## src/rtl/mem_arbiter.sv

```systemverilog
// rtl/mem_arbiter.sv - two-port round-robin arbiter/sequencer for the single program/data BRAM
// Hides the BRAM registered-read latency behind a req/gnt/done handshake.
module mem_arbiter #(
  parameter int ADDR_W = 16,
  parameter int DATA_W = 16,
  parameter int RD_LAT = 2
) (
  input  logic              clk,
  input  logic              reset,
  input  logic              m0_req,
  input  logic              m0_we,
  input  logic [ADDR_W-1:0] m0_addr,
  input  logic [DATA_W-1:0] m0_wdata,
  output logic              m0_gnt,
  output logic              m0_done,
  output logic [DATA_W-1:0] m0_rdata,
  input  logic              m1_req,
  input  logic              m1_we,
  input  logic [ADDR_W-1:0] m1_addr,
  input  logic [DATA_W-1:0] m1_wdata,
  output logic              m1_gnt,
  output logic              m1_done,
  output logic [DATA_W-1:0] m1_rdata,
  output logic              bram_en,
  output logic              bram_we,
  output logic [ADDR_W-1:0] bram_addr,
  output logic [DATA_W-1:0] bram_wdata,
  input  logic [DATA_W-1:0] bram_rdata,
  output logic              busy
);

  typedef enum logic [1:0] {IDLE, ISSUE, WAIT, DONE} state_t;

  localparam logic [2:0] RD_LAT_C = 3'(RD_LAT);

  state_t            state, state_nxt;
  logic              winner;
  logic              rr_last;
  logic              lat_we;
  logic [ADDR_W-1:0] lat_addr;
  logic [DATA_W-1:0] lat_wdata;
  logic [2:0]        cnt;
  logic [DATA_W-1:0] m0_rdata_q, m1_rdata_q;
  logic              pick_valid;
  logic              pick;

  // On a tie the port that did not win last time is chosen.
  assign pick_valid = m0_req | m1_req;
  assign pick       = m1_req & (~m0_req | ~rr_last);

  always_ff @(posedge clk) begin
    if (reset) state <= IDLE;
    else       state <= state_nxt;
  end

  always_comb begin
    state_nxt = state;
    m0_gnt    = 1'b0;
    m1_gnt    = 1'b0;
    m0_done   = 1'b0;
    m1_done   = 1'b0;
    bram_en   = 1'b0;
    bram_we   = 1'b0;
    case (state)
      IDLE: begin
        if (pick_valid) state_nxt = ISSUE;
      end
      ISSUE: begin
        bram_en   = 1'b1;
        bram_we   = lat_we;
        m0_gnt    = ~winner;
        m1_gnt    = winner;
        state_nxt = WAIT;
      end
      WAIT: begin
        if (cnt == 3'd1) state_nxt = DONE;
      end
      DONE: begin
        m0_done   = ~winner;
        m1_done   = winner;
        state_nxt = IDLE;
      end
      default: state_nxt = IDLE;
    endcase
  end

  always_ff @(posedge clk) begin
    if (reset) begin
      winner     <= 1'b0;
      rr_last    <= 1'b1;
      lat_we     <= 1'b0;
      lat_addr   <= '0;
      lat_wdata  <= '0;
      cnt        <= '0;
      m0_rdata_q <= '0;
      m1_rdata_q <= '0;
    end else begin
      if (state == IDLE && pick_valid) begin
        winner  <= pick;
        rr_last <= pick;
        if (pick) begin
          lat_we    <= m1_we;
          lat_addr  <= m1_addr;
          lat_wdata <= m1_wdata;
        end else begin
          lat_we    <= m0_we;
          lat_addr  <= m0_addr;
          lat_wdata <= m0_wdata;
        end
      end
      if (state == ISSUE)     cnt <= RD_LAT_C;
      else if (state == WAIT) cnt <= cnt - 3'd1;
      // Last WAIT cycle: the BRAM output register now holds the read word.
      if (state == WAIT && cnt == 3'd1 && !lat_we) begin
        if (winner) m1_rdata_q <= bram_rdata;
        else        m0_rdata_q <= bram_rdata;
      end
    end
  end

  assign bram_addr  = lat_addr;
  assign bram_wdata = lat_wdata;
  assign m0_rdata   = m0_rdata_q;
  assign m1_rdata   = m1_rdata_q;
  assign busy       = (state != IDLE);

endmodule

```

## config.mk

```make
export PLATFORM = asap7
export DESIGN_NAME = mem_arbiter
export DESIGN_NICKNAME = d
export VERILOG_FILES = /design/src/rtl/mem_arbiter.sv
export SDC_FILE = /design/constraint.sdc
export NUM_CORES = 1
export LEC_CHECK = 0
export BUFFER_PORTS_ARGS = -buffer_cell BUFx2_ASAP7_75t_R
export CELL_PAD_IN_SITES_DETAIL_PLACEMENT = 0
export CELL_PAD_IN_SITES_GLOBAL_PLACEMENT = 1
export CORE_ASPECT_RATIO = 0.75
export CORE_UTILIZATION = 38
export CORNER = TC
export CTS_BUF_LIST = BUFx4_ASAP7_75t_R BUFx8_ASAP7_75t_R
export CTS_CLUSTER_DIAMETER = 30
export DETAILED_ROUTE_END_ITERATION = 7
export PLACE_DENSITY = 0.87
export SLEW_MARGIN = 20
export SYNTH_ARGS = -nofsm -noshare
export SYNTH_HDL_FRONTEND = slang
export SYNTH_SLANG_ARGS = --single-unit
```

## constraint.sdc

```tcl
# times in ps, capacitances in fF
create_clock -name clk -period 320 [get_ports clk]
set_input_delay 48 -clock clk [delete_from_list [all_inputs] [get_ports clk]]
set_output_delay 48 -clock clk [all_outputs]
set_load 0.5 [all_outputs]
```

Word level (Yosys, flattened, before mapping)
Cells that the tools add are included.
Storage, ports and cells
  input bits: 86
  register bits after elaboration: 72
Operators by class
  equal/unequal tests: 6
  reductions and logical operators: 11
  bitwise gates (word level): 6
  add/subtract/negate cells: 1
  mux-type cells: 14
Operators by type and width (count)
  two-way mux 16 bit: 2
  two-way mux 2 bit: 4
  one-hot mux 2 bit (4 select lines): 1
  two-way mux 1 bit: 7
  AND reduction 2 bit: 3
  == test 2 bit (second input constant): 2
  != test 2 bit (second input constant): 2
  nonzero test 2 bit: 2
  == test 3 x 1 -> 1 bit (second input constant): 1
  logical AND 1 bit: 3
  NOT 1 bit: 3
  subtractor 3 x 1 -> 3 bit (second input constant): 1
  == test 2 x 1 -> 1 bit (second input constant): 1
  logical NOT 2 bit: 1
  bitwise OR 1 bit: 2
  OR reduction 2 bit: 1
  bitwise AND 1 bit: 1
  logical NOT 1 bit: 1

Depth between registers and ports, before layout
Gate-level depths: netlist of run 1.
  depth after elaboration: 4
  gate-level depth with buffers: 6

Worst setup path after synthesis of run 1
Ideal clock, no wire load.
  path kind: register to register
  start: reg cnt[2]
  end: reg m1_rdata_q[5] (netlist: m1_rdata[5])
  setup time: 20.1 ps
  buffers on the path: 1
  cell stages (with the launch flop): 6
  arrival time: 212.2 ps
  clock period less this slack: 232.3 ps
  slack: 87.7 ps
  cell sequence: DFFHQNx1 -> AND2x2 -> AND5x2 -> BUFx6f -> AO21x1 -> OA211x2
Between the ends
  cells in the longest elaborated chain, start to end: 4
Ends and longest elaborated chain
  start, declared: line 42  | logic [2:0] cnt;
  start signal, assigned: line 112  | else if (state == WAIT) cnt <= cnt - 3'd1;
  == test 3 x 1 -> 1 bit: line 114  | if (state == WAIT && cnt == 3'd1 && !lat_we) begin
  logical AND 1 bit (2 in series): line 114
  AND reduction 2 bit (no source line)
  end signal, assigned: line 115  | if (winner) m1_rdata_q <= bram_rdata;
  end, declared: line 43  | logic [DATA_W-1:0] m0_rdata_q, m1_rdata_q;
No other way between the ends.
A chain may end at the register's enable or synchronous reset.

Worst setup path after layout of run 1
  start: reg winner
  end: out m1_gnt
Between the ends
  cells in the longest elaborated chain, start to end: 1
Ends and longest elaborated chain
  start, declared: line 37  | logic winner;
  start signal, assigned: line 99  | winner <= pick;
  two-way mux 1 bit: line 64  | case (state)
  end, declared: line 21  | output logic m1_gnt,
No other way between the ends.

==> results, run 1 <==
- Counting the fill cells in the layout gives 681.
- From bottom edge to top edge, the die measures 11.92 um.
- The buffer cell driving the clock tree root is BUFx4.
- The first routing iteration left 111 violations.
- The capturing instance or port of the critical path is m1_gnt.
- The mapped netlist covers 49.85 sq um.
- The number of setup violations in the final report is 0.
- For this design, the slowest cell found on the critical path is DFFHQNx1.
- For the final database, setup skew stands at 4.038 ps.
- The total power density per cell area is 11660 nW/um^2.
- The worst-skew pair later-pin latency is 63 ps.
- The remaining max-slew budget at the tightest pin is 55.28%.
- The worst register-to-register path begins at state[0].
- The total negative slack is 0 ps.
- The HPWL after detailed placement is 884.5 um.
- The detailed-route via count is 4060.
- Synthesis produced a netlist whose cell count is 410.
- The number of resized instances in the post-cts repair step is 0.
- The post-synthesis share of cell area spent on xor and xnor gates is 0.3217%.
- The synthesis warning total is 1.
- TritonCTS built the clock tree.
- The final count of hold timing violations is 0.
- The final worst slack is 37.31 ps.
- For this design the top-level I/O count stands at 157.
- Cells fill 49.29% of the core in the end.
- After global routing the overflow that remains totals 0.
- Of the total synthesized cell area, the portion taken by AND, OR, NAND and NOR gates is 19.25%.
- The number of setup buffers added after CTS is 0.
- The final critical delay including setup and external delays is 282.7 ps.
- The worst setup path is of the reg -> out kind.
- The via count of the first global-routing pass was 3958.
- Leaving out fill and tap cells, the most frequent cells in the layout are BUFx2, INVx1, DFFHQNx1.
- The buffer depth of the longest clock path is 2.
- After clock tree synthesis, the clock-pin slew on the worst setup and hold paths is 25 ps.
- The number of violations of the max-capacitance limit is 0.
- The endpoint kind of the worst setup timing path is an output port.
- The final wirelength is 1.181 mm.
- Sequential elements use 42.12% of the synthesized area.
- Clock tree synthesis inserted a total of 9 buffers.
- The worst setup path is launched from a flop.
- The critical path's largest stage delay is 71 ps.
- The first TritonRoute pass finished after 4 iterations.
- The count of port buffers added during placement is 156.
- The first global-routing pass estimated 1.866 mm of wire.
- The synthesized netlist devotes 26.44% of its cell area to compound gates.
- The design draws 735.9 uW.
- The area of the core is 128.1 sq um.
- The area added between synthesis and finish is 26.65%.
- The flow ran to the end, and the final reports show no timing, DRC or antenna violations.
- The critical path starts at winner.
- Summing all non-filler instances in the final layout gives an area of 63.13 sq um.
- Once detail routing completed, the nets flagged for antenna violations numbered 0.
- The top achievable clock speed is 3537 MHz.
- The data arrival time of the worst path is 235 ps.
- The netlist uses 25 different library cells.
- The number of rows in the core area is 36.
- Of all nets on the critical path, the largest fanout is 19.
- Synthesis produced a netlist with a net count of 496.
- The number of synthesized register bits is 72.
- Setup repair after global routing left no endpoint under its margin.
- The path class of the lowest-slack min-delay path is in -> reg.
- The clock sink count is 72.
- The congestion estimate from routability-driven global placement came to 0.5586.
- The floorplan die area is 181.5 sq um.
- The proportion of layout cells with a drive suffix above 1 is 52.05%.
- Global routing used 8.069% of the available tracks.
- The transition time at the pin with the least slew margin is 143.1 ps.
- Dividing the detail-routed via count by the number of cells gives 6.414.
- The synthesized area per cell is 0.1216 sq um.
- Data on the critical path is required at its endpoint by 272 ps.
- After synthesis, the largest family of logic cells by area is compound AO/OA/AOI/OAI gates.
- The analysis attributes to cell leakage a power of 0.05723 uW.
- 0 antenna diodes ended up in the layout.
- In the final design database the tool counted 642 nets.
- The number of max-slew violations in the final report is 0.
- After detailed placement, the total cell area comes to 61.57 sq um.
- The endpoint of the most critical register-to-register path is bram_addr[3].
- The minimum setup slack after placement is 60.98 ps.
- The most common library cell in the layout ignoring fill and taps is BUFx2.
- In this run the number of H-tree levels came out at 3.
- Dividing the detail-routed wire length by the instance count gives 1.866 um.
- For this configuration, the core starts out at a cell density of 38.92%.
- Entering global routing, the biggest net connects 36 pins.
- For this run, design rule violations remaining after detail routing come to 0.
- The worst-case IR drop observed on VDD is 3.030 mV.
- After layout, the worst path uses 88.34% of the clock period.
- The flop-to-flop setup slack is 51 ps.
- Walking the worst path, the cells encountered are INVx2 > AND3x1 > BUFx2.
- Measured in cells, the most critical reg-to-reg path has a length of 6.
- Measured along the x axis, the die boundary spans 15.23 um.
- Of the total synthesized cell area, the portion taken by full adders, half adders and majority gates is 0%.
-- state kept, by name, indices dropped and copies added (netlist names) --
name,cells
state,2
bram_wdata,16
cnt,3
m1_rdata,16
m0_rdata,16
bram_addr,16
winner,1
rr_last,1
lat_we,1
-- worst max-delay path: cells and delay by family, from the launching register on --
kind          cells  cell delay (ps)
simple gates      1               36
buf+inv           2               64
flops             1               71
-- cell families after synthesis --
logic type	count (synthesis)
AOI/OAI and AO/OA	125
xor gates and xnor gates	1
buffers and inverters	106
DFF	72
and+or+nand+nor	106
-- cell usage after synthesis --
cell type | number | share of area (%)
NAND2x2 | 1 | 0.29
BUFx6f | 3 | 0.88
AO21x1 | 51 | 8.9
NAND2x1 | 52 | 9.1
DFFHQNx1 | 72 | 42
OR5x1 | 1 | 0.23
XNOR2x2 | 1 | 0.32
BUFx4f | 2 | 0.47
INVx1 | 74 | 6.5
NOR2x1 | 1 | 0.18
AO221x1 | 1 | 0.29
AND4x2 | 1 | 0.23
OR3x1 | 3 | 0.53
AND2x2 | 38 | 6.7
OAI22x1 | 1 | 0.29
OAI21x1 | 2 | 0.47
AOI211x1 | 1 | 0.35
AO32x1 | 2 | 0.47
AND3x1 | 8 | 1.4
OA211x2 | 65 | 15
BUFx2 | 20 | 2.9
AND5x2 | 1 | 0.58
INVx2 | 2 | 0.23
OA21x2 | 2 | 0.41
BUFx3 | 5 | 0.88
-- where the power goes --
group,internal (uW),leakage [uW],switching [uW],total (uW)
Sequential,316,0.0161,25.5,342
Clock,60.3,0.00171,102,162
Combinational,127,0.0395,104,232
-- per-stage QoR --
stage,hold WS (ps),cells
6_report,14.64,633
5_1_grt,10.38,633
4_1_cts,13.54,633
3_5_place_dp,69.00,616
3_3_place_gp,69.28,616
2_1_floorplan,43.69,410
-- per-layer routing --
metal	wire length, um	vias to the layer above	track usage, %	share of wire, %
M1	-	1636	-	-
M2	453	2044	17.38	38
M3	454	298	13.27	38
M4	200	82	6.467	17
M5	72	0	3.054	6.1
M6	0	0	0	0
M7	0	-	0	0
-- area by class of cell --
| type | instances | area [sq um] | area share (%) |
|---|---|---|---|
| clock buffer | 9 | 0.9185 | 1.455 |
| clock inverter | 7 | 0.5686 | 0.9007 |
| inverter | 76 | 3.353 | 5.312 |
| multi-input combinational | 232 | 22.93 | 36.33 |
| sequential | 72 | 21.00 | 33.26 |
| tap | 72 | 2.100 | 3.326 |
| timing repair buffer | 165 | 12.26 | 19.42 |
-- how the worst min path moves through the flow --
| stage | depth (start not counted) | endpoint | slack [ps] | startpoint |
|---|---|---|---|---|
| 5_1_grt | 2 | m0_rdata[13] | 10 | bram_rdata[13] |
| 6_report | 2 | m0_rdata[13] | 15 | bram_rdata[13] |
| 2_1_floorplan | 1 | cnt[1] | 44 | reset |
| 4_1_cts | 2 | m0_rdata[13] | 14 | bram_rdata[13] |
| 3_3_place_gp | 2 | cnt[1] | 69 | reset |
| 3_5_place_dp | 2 | cnt[1] | 69 | reset |
-- timing repair --
item	CTS	global route
setup endpoints to repair	0	0
hold buffers	1	0
endpoints found under the hold margin	2	0
Power figures use the tool's default switching activity.
==> run 2, diff against run 1 <==
- CORE_UTILIZATION: 38 -> 41
- PLACE_DENSITY: 0.87 -> 0.93
- clock period: 320 -> 360 ps (I/O delays scaled with it)
==> run 2 against run 1 <==
Effect of this change:
- first-iteration DRC count increased by 18%
- highest routed layer unchanged
- clock skew shrank 0.87 ps
- critical path depth did not move
- sequential cell count unchanged
- routed wire length fell by 3.5%
- sequential share of layout area up 0.15 points
- critical path type unchanged
- final cell count decreased by 0.63%
==> results, run 2 (synthesized netlist as in run 1, its figures left out) <==
- The flow ran to the end, and the final reports show no timing, DRC or antenna violations.
- The worst hold path terminates at state[1].
- The total track usage is 8.224% (+0.16 points).
- The utilization after layout is 52.41% (+3.1 points).
- The via count normalized by instance count is 6.328 (-1.3%).
- The combinational share of power is 30.9% (-0.6 points).
- The worst setup path is launched from a flop.
- The antenna violation net count after detailed routing is 0 (unchanged).
- The data arrival time of the worst path is 240 ps (+5 ps).
- The placed cell count is 613 (-0.49%).
- The sequential cell fraction of total power is 46.8% (+0.4 points).
- The leakage power is 0.05691 uW (-0.56%).
- The floorplan die area is 170.1 sq um (-6.2%).
- The sum of overflow across all layers after global routing is 0 (unchanged).
- The internal power contribution came to 446.8 uW (-11%).
- The placed standard-cell area is 61.37 sq um (-0.33%).
- The vertical die dimension is 11.55 um (-3.1%).
- The DRC violation total after the first TritonRoute iteration was 131 (+18%).
- The wire length of the first global-routing pass is 1.798 mm (-3.6%).
- The final critical delay including setup and external delays is 293.6 ps.
- The portion of total power attributed to the clock network came to 22.3% (+0.2 points).
- The proportion of layout cells with a drive suffix above 1 is 51.88% (-0.17 points).
- The number of optimization iterations in the first detailed-route pass came to 3 (-1).
- The most common library cell in the layout ignoring fill and taps is BUFx2.
- The total negative slack is 0 ps (unchanged).
- The flop-to-flop setup slack is 69 ps (+18 ps).
- Relative to the synthesized area, the layout overhead comes to 26.09%.
- The via count of the first global-routing pass is 3905 (-1.3%).
- Setup repair after global routing left no endpoint under its margin.
- The smallest hold slack is 5.522 ps (-9.120 ps).
- The final count of hold timing violations is 0 (unchanged).
- The switching power is 205.0 uW (-12%).
- The startpoint identified for the worst register-to-register timing path is state[1].
- The top fanout value on the critical path is 13 (-6).
- The number of buffers inserted by hold repair at cts was 0 (-1).
- The level count of the clock H-tree is 3 (unchanged).
- The count of port buffers added during placement is 156 (unchanged).
- The net count reported at finish came to 640 (-0.31%).
- In this run the critical register-to-register path is captured at m1_rdata[4].
- The worst setup path is of the reg -> out kind.
- The total power density per cell area is 10370 nW/um^2 (-11%).
- The number of inserted diodes was 0 (unchanged).
- The largest net degree at the start of global routing is 47 (+31%).
- The top achievable clock speed is 3406 MHz.
- The clock sink count is 72 (unchanged).
- The final critical path takes up 81.55% of the cycle.
- The number of setup buffers added after CTS is 0 (unchanged).
- The number of violations of the max-capacitance limit is 0 (unchanged).
- The count of placed standard cells in the final layout, fillers left out is 629 (-0.63%).
- The effective utilization at floorplan is 41.57% (+2.6 points).
- The cell area after layout is 62.85 sq um (-0.44%).
- In the layout the commonest cells are BUFx2, INVx1, DFFHQNx1.
- The DRC violations left is 0 (unchanged).
- The remaining max-slew budget at the tightest pin is 58.08% (+2.8 points).
- The largest voltage drop on the vdd net was 2.605 mV (-14%).
- The worst-skew pair later-pin latency is 63 ps (about the same).
- The worst-case clock skew is 3.171 ps (-0.8667 ps).
- The detailed-route via count is 3980 (-2.0%).
- The transition time at the pin with the least slew margin is 134.1 ps (-8.965 ps).
- The number of resized instances in the post-cts repair step is 0 (unchanged).
- The clock tree from TritonCTS is done.
- The detail-routed net length per standard cell is 1.812 um (-2.9%).
- The number of cells traversed by the worst hold path is 2 (unchanged).
- In this run the clock root is driven by a BUFx4.
- The global placer's final weighted congestion is 0.5602 (+0.29%).
- The number of max-slew violations in the final report is 0 (unchanged).
- The launch point of the worst hold path is reset.
- The required time reported for the critical path endpoint was 306 ps (+34 ps).
- The length in cells of the worst reg-to-reg path is 4 (-2).
- The number of rows in the core area is 35 (-2.8%).
- The endpoint kind of the worst setup timing path is an output port.
- The x dimension of the die is 14.73 um (-3.2%).
- The switching power as a share of total power is 31.45% (-0.044 points).
- The path class of the lowest-slack min-delay path is in -> reg.
- The total CTS buffers is 9 (unchanged).
- The number of setup violations in the final report was 0 (unchanged).
- The final wirelength is 1.140 mm (-3.5%).
- The buffer depth of the longest clock path is 2 (unchanged).
- The clock transition at the registers of the reported paths is 23 ps (-2 ps).
- The area of the core was 119.9 sq um (-6.4%).
- The HPWL after detailed placement is 851.6 um (-3.7%).
- The number of ports placed on the die boundary is 157 (unchanged).
## run 2: changes by cell type in the layout (fill, tap and decap cells not counted), sizes merged
cell | previous run | this run
BUF | 174 | 172
## run 2: through the flow
step | setup slack (ps) | power (uW)
after global routing | 57.29 | 675.7
after global placement | 84.86 | 515.1
after floorplan | 127.7 | 463.2
after CTS | 66.79 | 655.3
final | 66.43 | 651.9
after detailed placement | 78.62 | 516.9
## run 2: critical path, stage by stage, from the launching register on
cell and delay [ps]:
DFFHQNx1 90, INVx2 37, AND3x1 30, BUFx2 19
## run 2: layout make-up
cell class	instances	area [sq um]
clock buffer	9	0.9185
clock inverter	7	0.5686
fill	634	57.07
inverter	76	3.353
multi-input combinational	232	22.93
sequential	72	21.00
tap	70	2.041
timing repair buffer	163	12.04
## run 2: power by group through the flow
stage | clock [uW] | sequential (uW) | combinational, uW
after floorplan | 0 | 311 | 152
after global placement | 0 | 315 | 200
after detailed placement | 0 | 315 | 202
after CTS | 147 | 305 | 203
after global routing | 155 | 307 | 214
final | 145 | 305 | 201
## run 2: routing by layer
layer | vias to the layer above | routed length [um] | track usage (%)
M3 | 314 | 436 | 12.98
M5 | 0 | 62 | 3.041
M4 | 82 | 208 | 7.353
M2 | 1952 | 433 | 17.95
M6 | 0 | 0 | 0
M1 | 1632 | - | -
M7 | - | 0 | 0
## run 2: worst max-delay path by stage
stage | startpoint | to | slack [ps] | cells after the start
finish | state[1] | m0_done | 66 | 3
detailed placement | state[1] | m1_rdata[1] | 79 | 4
CTS | winner | m1_gnt | 67 | 3
global route | state[1] | m0_done | 57 | 3
global placement | state[1] | m1_rdata[10] | 85 | 4
floorplan | cnt[2] | m1_rdata[5] | 128 | 5
==> run 3, diff against run 2 <==
- ABC_AREA: default -> 1
- CORE_UTILIZATION: 41 -> 37
- PLACE_DENSITY: 0.93 -> 0.84
- clock period: 360 -> 254 ps (I/O delays scaled with it)
==> run 3 against run 2 <==
Effect of this change:
- non-clock buffer count grew 86
- register-to-register slack lost 57 ps
- sequential share of layout area shrank 6.8 points
- via count increased by 17%
- die area grew 26%
- first-iteration DRC count decreased by 43%
- largest power group unchanged
- highest routed layer unchanged
==> results, run 3 <==
- The data arrival time of the worst path was 210 ps (-29 ps).
- The leakage power is 0.06910 uW (+21%).
- By area the synthesized netlist is led by DFFHQNx1, AOI21x1, OAI21x1.
- The x dimension of the die came to 16.60 um (+13%).
- The DRC violations left is 0 (unchanged).
- The run finished with clean final reports.
- The switching power is 300.6 uW (+47%).
- TritonCTS built the clock tree.
- Setup repair after global routing could not meet its margin everywhere.
- The synthesized net count is 534 (+7.7%).
- The number of violations of the max-capacitance limit came to 0 (unchanged).
- In the layout the commonest cells are BUFx2, AOI21x1, INVx1.
- The sum of overflow across all layers after global routing is 0 (unchanged).
- The via count of the first global-routing pass was 4789 (+23%).
- The transition time at the pin with the least slew margin is 163.1 ps (+28.95 ps).
- The worst-skew pair later-pin latency is 63 ps (about the same).
- The critical path goes through BUFx16f > AND3x1 > BUFx2.
- The critical path is of the reg -> out type.
- The placed standard-cell area came to 70.96 sq um (+16%).
- The buffer depth of the longest clock path was 2 (unchanged).
- The number of different library cells in the post-synthesis netlist is 26 (+4.0%).
- The dominant cell by count in the synthesized netlist is AOI21x1.
- The smallest hold slack is 3.833 ps (-1.689 ps).
- The area growth from synthesis to layout is 33.50%.
- The final wirelength was 1.399 mm (+23%).
- The effective utilization at floorplan was 37.70% (-3.9 points).
- The count of port buffers added during placement came to 156 (unchanged).
- The count of filler cells inserted in the layout is 764 (+21%).
- The clock transition at the registers of the reported paths came to 24 ps (about the same).
- The area fraction of the dominant cell type after synthesis is 35.49% (-6.6 points).
- The total CTS buffers came to 9 (unchanged).
- For the finished layout, the period the worst path requires is 248.5 ps.
- The synthesized area per cell is 0.1320 sq um (+8.6%).
- The DRC violation total after the first TritonRoute iteration was 75 (-43%).
- The number of inserted diodes came to 0 (unchanged).
- The path class of the tightest hold or removal check is in -> reg.
- The required time reported for the critical path endpoint is 216 ps (-90 ps).
- The clock sink count is 72 (unchanged).
- The highest signal layer in the routed design is M5.
- The HPWL after detailed placement came to 1.000 mm (+17%).
- The critical path's largest stage delay is 74 ps (-16 ps).
- The sequential cell fraction of total power is 43.6% (-3.2 points).
- The via count normalized by instance count was 6.116 (-3.3%).
- The level count of the clock H-tree is 3 (unchanged).
- The multi-input gate area in the final layout is 30.84 sq um (+34%).
- The fraction of registers with async set or reset after synthesis is 0% (unchanged).
- The total buffers and inverters traversed by the critical path came to 2 (unchanged).
- The remaining max-slew budget at the tightest pin is 49.03% (-9.0 points).
- Timing would allow up to 4024 MHz.
- The flip-flop and latch area was 21.04 sq um (+0.21%).
- The detailed-route via count is 4642 (+17%).
- The type of element launching the critical path is a flop.
- The wire length of the first global-routing pass came to 2.267 mm (+26%).
- The internal power contribution is 591.2 uW (+32%).
- The fraction of the yosys area taken by sequential cells is 35.49% (-6.6 points).
- The net count reported at finish is 760 (+19%).
- The largest voltage drop on the vdd net is 3.891 mV (+49%).
- The number of synthesized register bits was 72 (unchanged).
- The cell area after layout is 78.97 sq um (+26%).
- For this run, the leading register cell type out of synthesis is DFFHQNx1.
- The area of the core is 156.9 sq um (+31%).
- The routed length on M4 is 175 um (-16%).
- The vertical die dimension is 12.95 um (+12%).
- The most common library cell in the layout ignoring fill and taps is BUFx2.
- The proportion of layout cells with a drive suffix above 1 is 42.12% (-9.8 points).
- Summed over all instances, the cell type with the most area after synthesis is DFFHQNx1.
- The total power density per cell area is 11290 nW/um^2 (+8.9%).
- The number of optimization iterations in the first detailed-route pass is 2 (-1).
- The final count of hold timing violations is 0 (unchanged).
- The total negative slack is 0 ps (unchanged).
- The number of setup violations in the final report is 0 (unchanged).
- The number of ports placed on the die boundary is 157 (unchanged).
- The combinational share of power came to 31.6% (+0.7 points).
- The top fanout value on the critical path was 17 (+4).
- The synthesized instance count is 448 (+9.3%).
- The global placer's final weighted congestion was 0.5551 (-0.91%).
- The largest net degree at the start of global routing came to 35 (-26%).
- The gate family responsible for the most delay along the worst path is flip-flops.
- The wire length on M3 is 618 um (+42%).
- The number of rows in the core area was 40 (+14%).
- The synthesis warning total came to 1 (unchanged).
- The detail-routed net length per standard cell is 1.843 um (+1.7%).
- The worst setup path is captured at an output port.
- The buffer cell driving the clock tree root is BUFx4.
- The largest individual stage delay along the critical path comes from the cell DFFHQNx2.
- The antenna violation net count after detailed routing is 0 (unchanged).
- The portion of total power attributed to the clock network is 24.8% (+2.5 points).
- The number of max-slew violations in the final report is 0 (unchanged).
- The floorplan die area is 214.9 sq um (+26%).
- The wire length the detailed router placed on M2 is 535 um (+24%).
- In the finished design, the share of the clock period the worst path needs comes to 97.83%.
- The total standard cell area after synthesis was 59.15 sq um (+19%).
- The switching power as a share of total power is 33.70% (+2.3 points).
- In the synthesized netlist, the cells that appear most often are AOI21x1, DFFHQNx1, INVx1.
- The worst-case clock skew was 4.287 ps (+1.115 ps).
- The total track usage is 8.096% (-0.13 points).
==> run 3: per-layer routing <==
layer | GRT usage, % | vias to the layer above
M4 | 4.417 | 74
M5 | 2.741 | 0
M1 | - | 1900
M3 | 15.02 | 293
M2 | 17.68 | 2375
M6 | 0 | 0
M7 | 0 | -
==> run 3: path summary, 6_finish.rpt <==
check	slack, ps	from	to	cells past startpoint
worst max-delay path	6	winner	m0_done	3
worst min-delay path	4	bram_rdata[6]	m1_rdata[6]	3
worst max register to register	12	state[1]	bram_addr[5]	8
worst min register to register	63	m1_rdata[13]	m1_rdata[13]	3
==> run 3: area by class of cell <==
| cell class | count | area share (%) |
|---|---|---|
| inverters | 77 | 4.524 |
| repair inverters | 1 | 0.1108 |
| repair buffers | 249 | 24.65 |
| well taps | 80 | 2.954 |
| clock inverters | 5 | 0.4616 |
| multi-input cells | 264 | 39.05 |
| clock buffers | 11 | 1.606 |
| flip-flops and latches | 72 | 26.64 |
==> run 3: through the flow <==
step,util [%],total power [uW],setup WS (ps),instances
final,50.33,891.9,5.521,759
after global placement,45.23,646.7,15.46,666
after global routing,50.33,923.2,-2.475,759
after floorplan,-,590.5,33.05,448
after CTS,50.07,890.5,3.400,756
after detailed placement,45.23,649.6,10.71,666
==> run 3: logic make-up (layout without fill, tap and decap cells) <==
group	Yosys count	count (layout)	synth area share, %
AOI/OAI and AO/OA	172	172	33.79
buffers and inverters	112	343	12.47
DFF	72	72	35.49
and+or+nand+nor	92	92	18.24
==> run 3: tightest hold or removal path: cells and delay by family <==
family                 cells  cell delay (ps)
AOI/OAI and AO/OA          1               10
buffers and inverters      1               18
and+or+nand+nor            1               15
==> run 3: power groups by stage <==
stage	Combinational (uW)	Sequential, uW	Clock [uW]
floorplan	188	402	0
global placement	243	404	0
detailed placement	246	404	0
CTS	278	389	224
global route	298	390	236
finish	282	389	221
==> run 3: repair_timing <==
| action | CTS | global route |
|---|---|---|
| setup buffers | 7 | 2 |
| hold buffers | 66 | 0 |
| endpoints found under the setup margin | 6 | 13 |
| gates resized for setup | 10 | 4 |
| hold endpoints to repair | 33 | 0 |
| gates cloned | 1 | 1 |
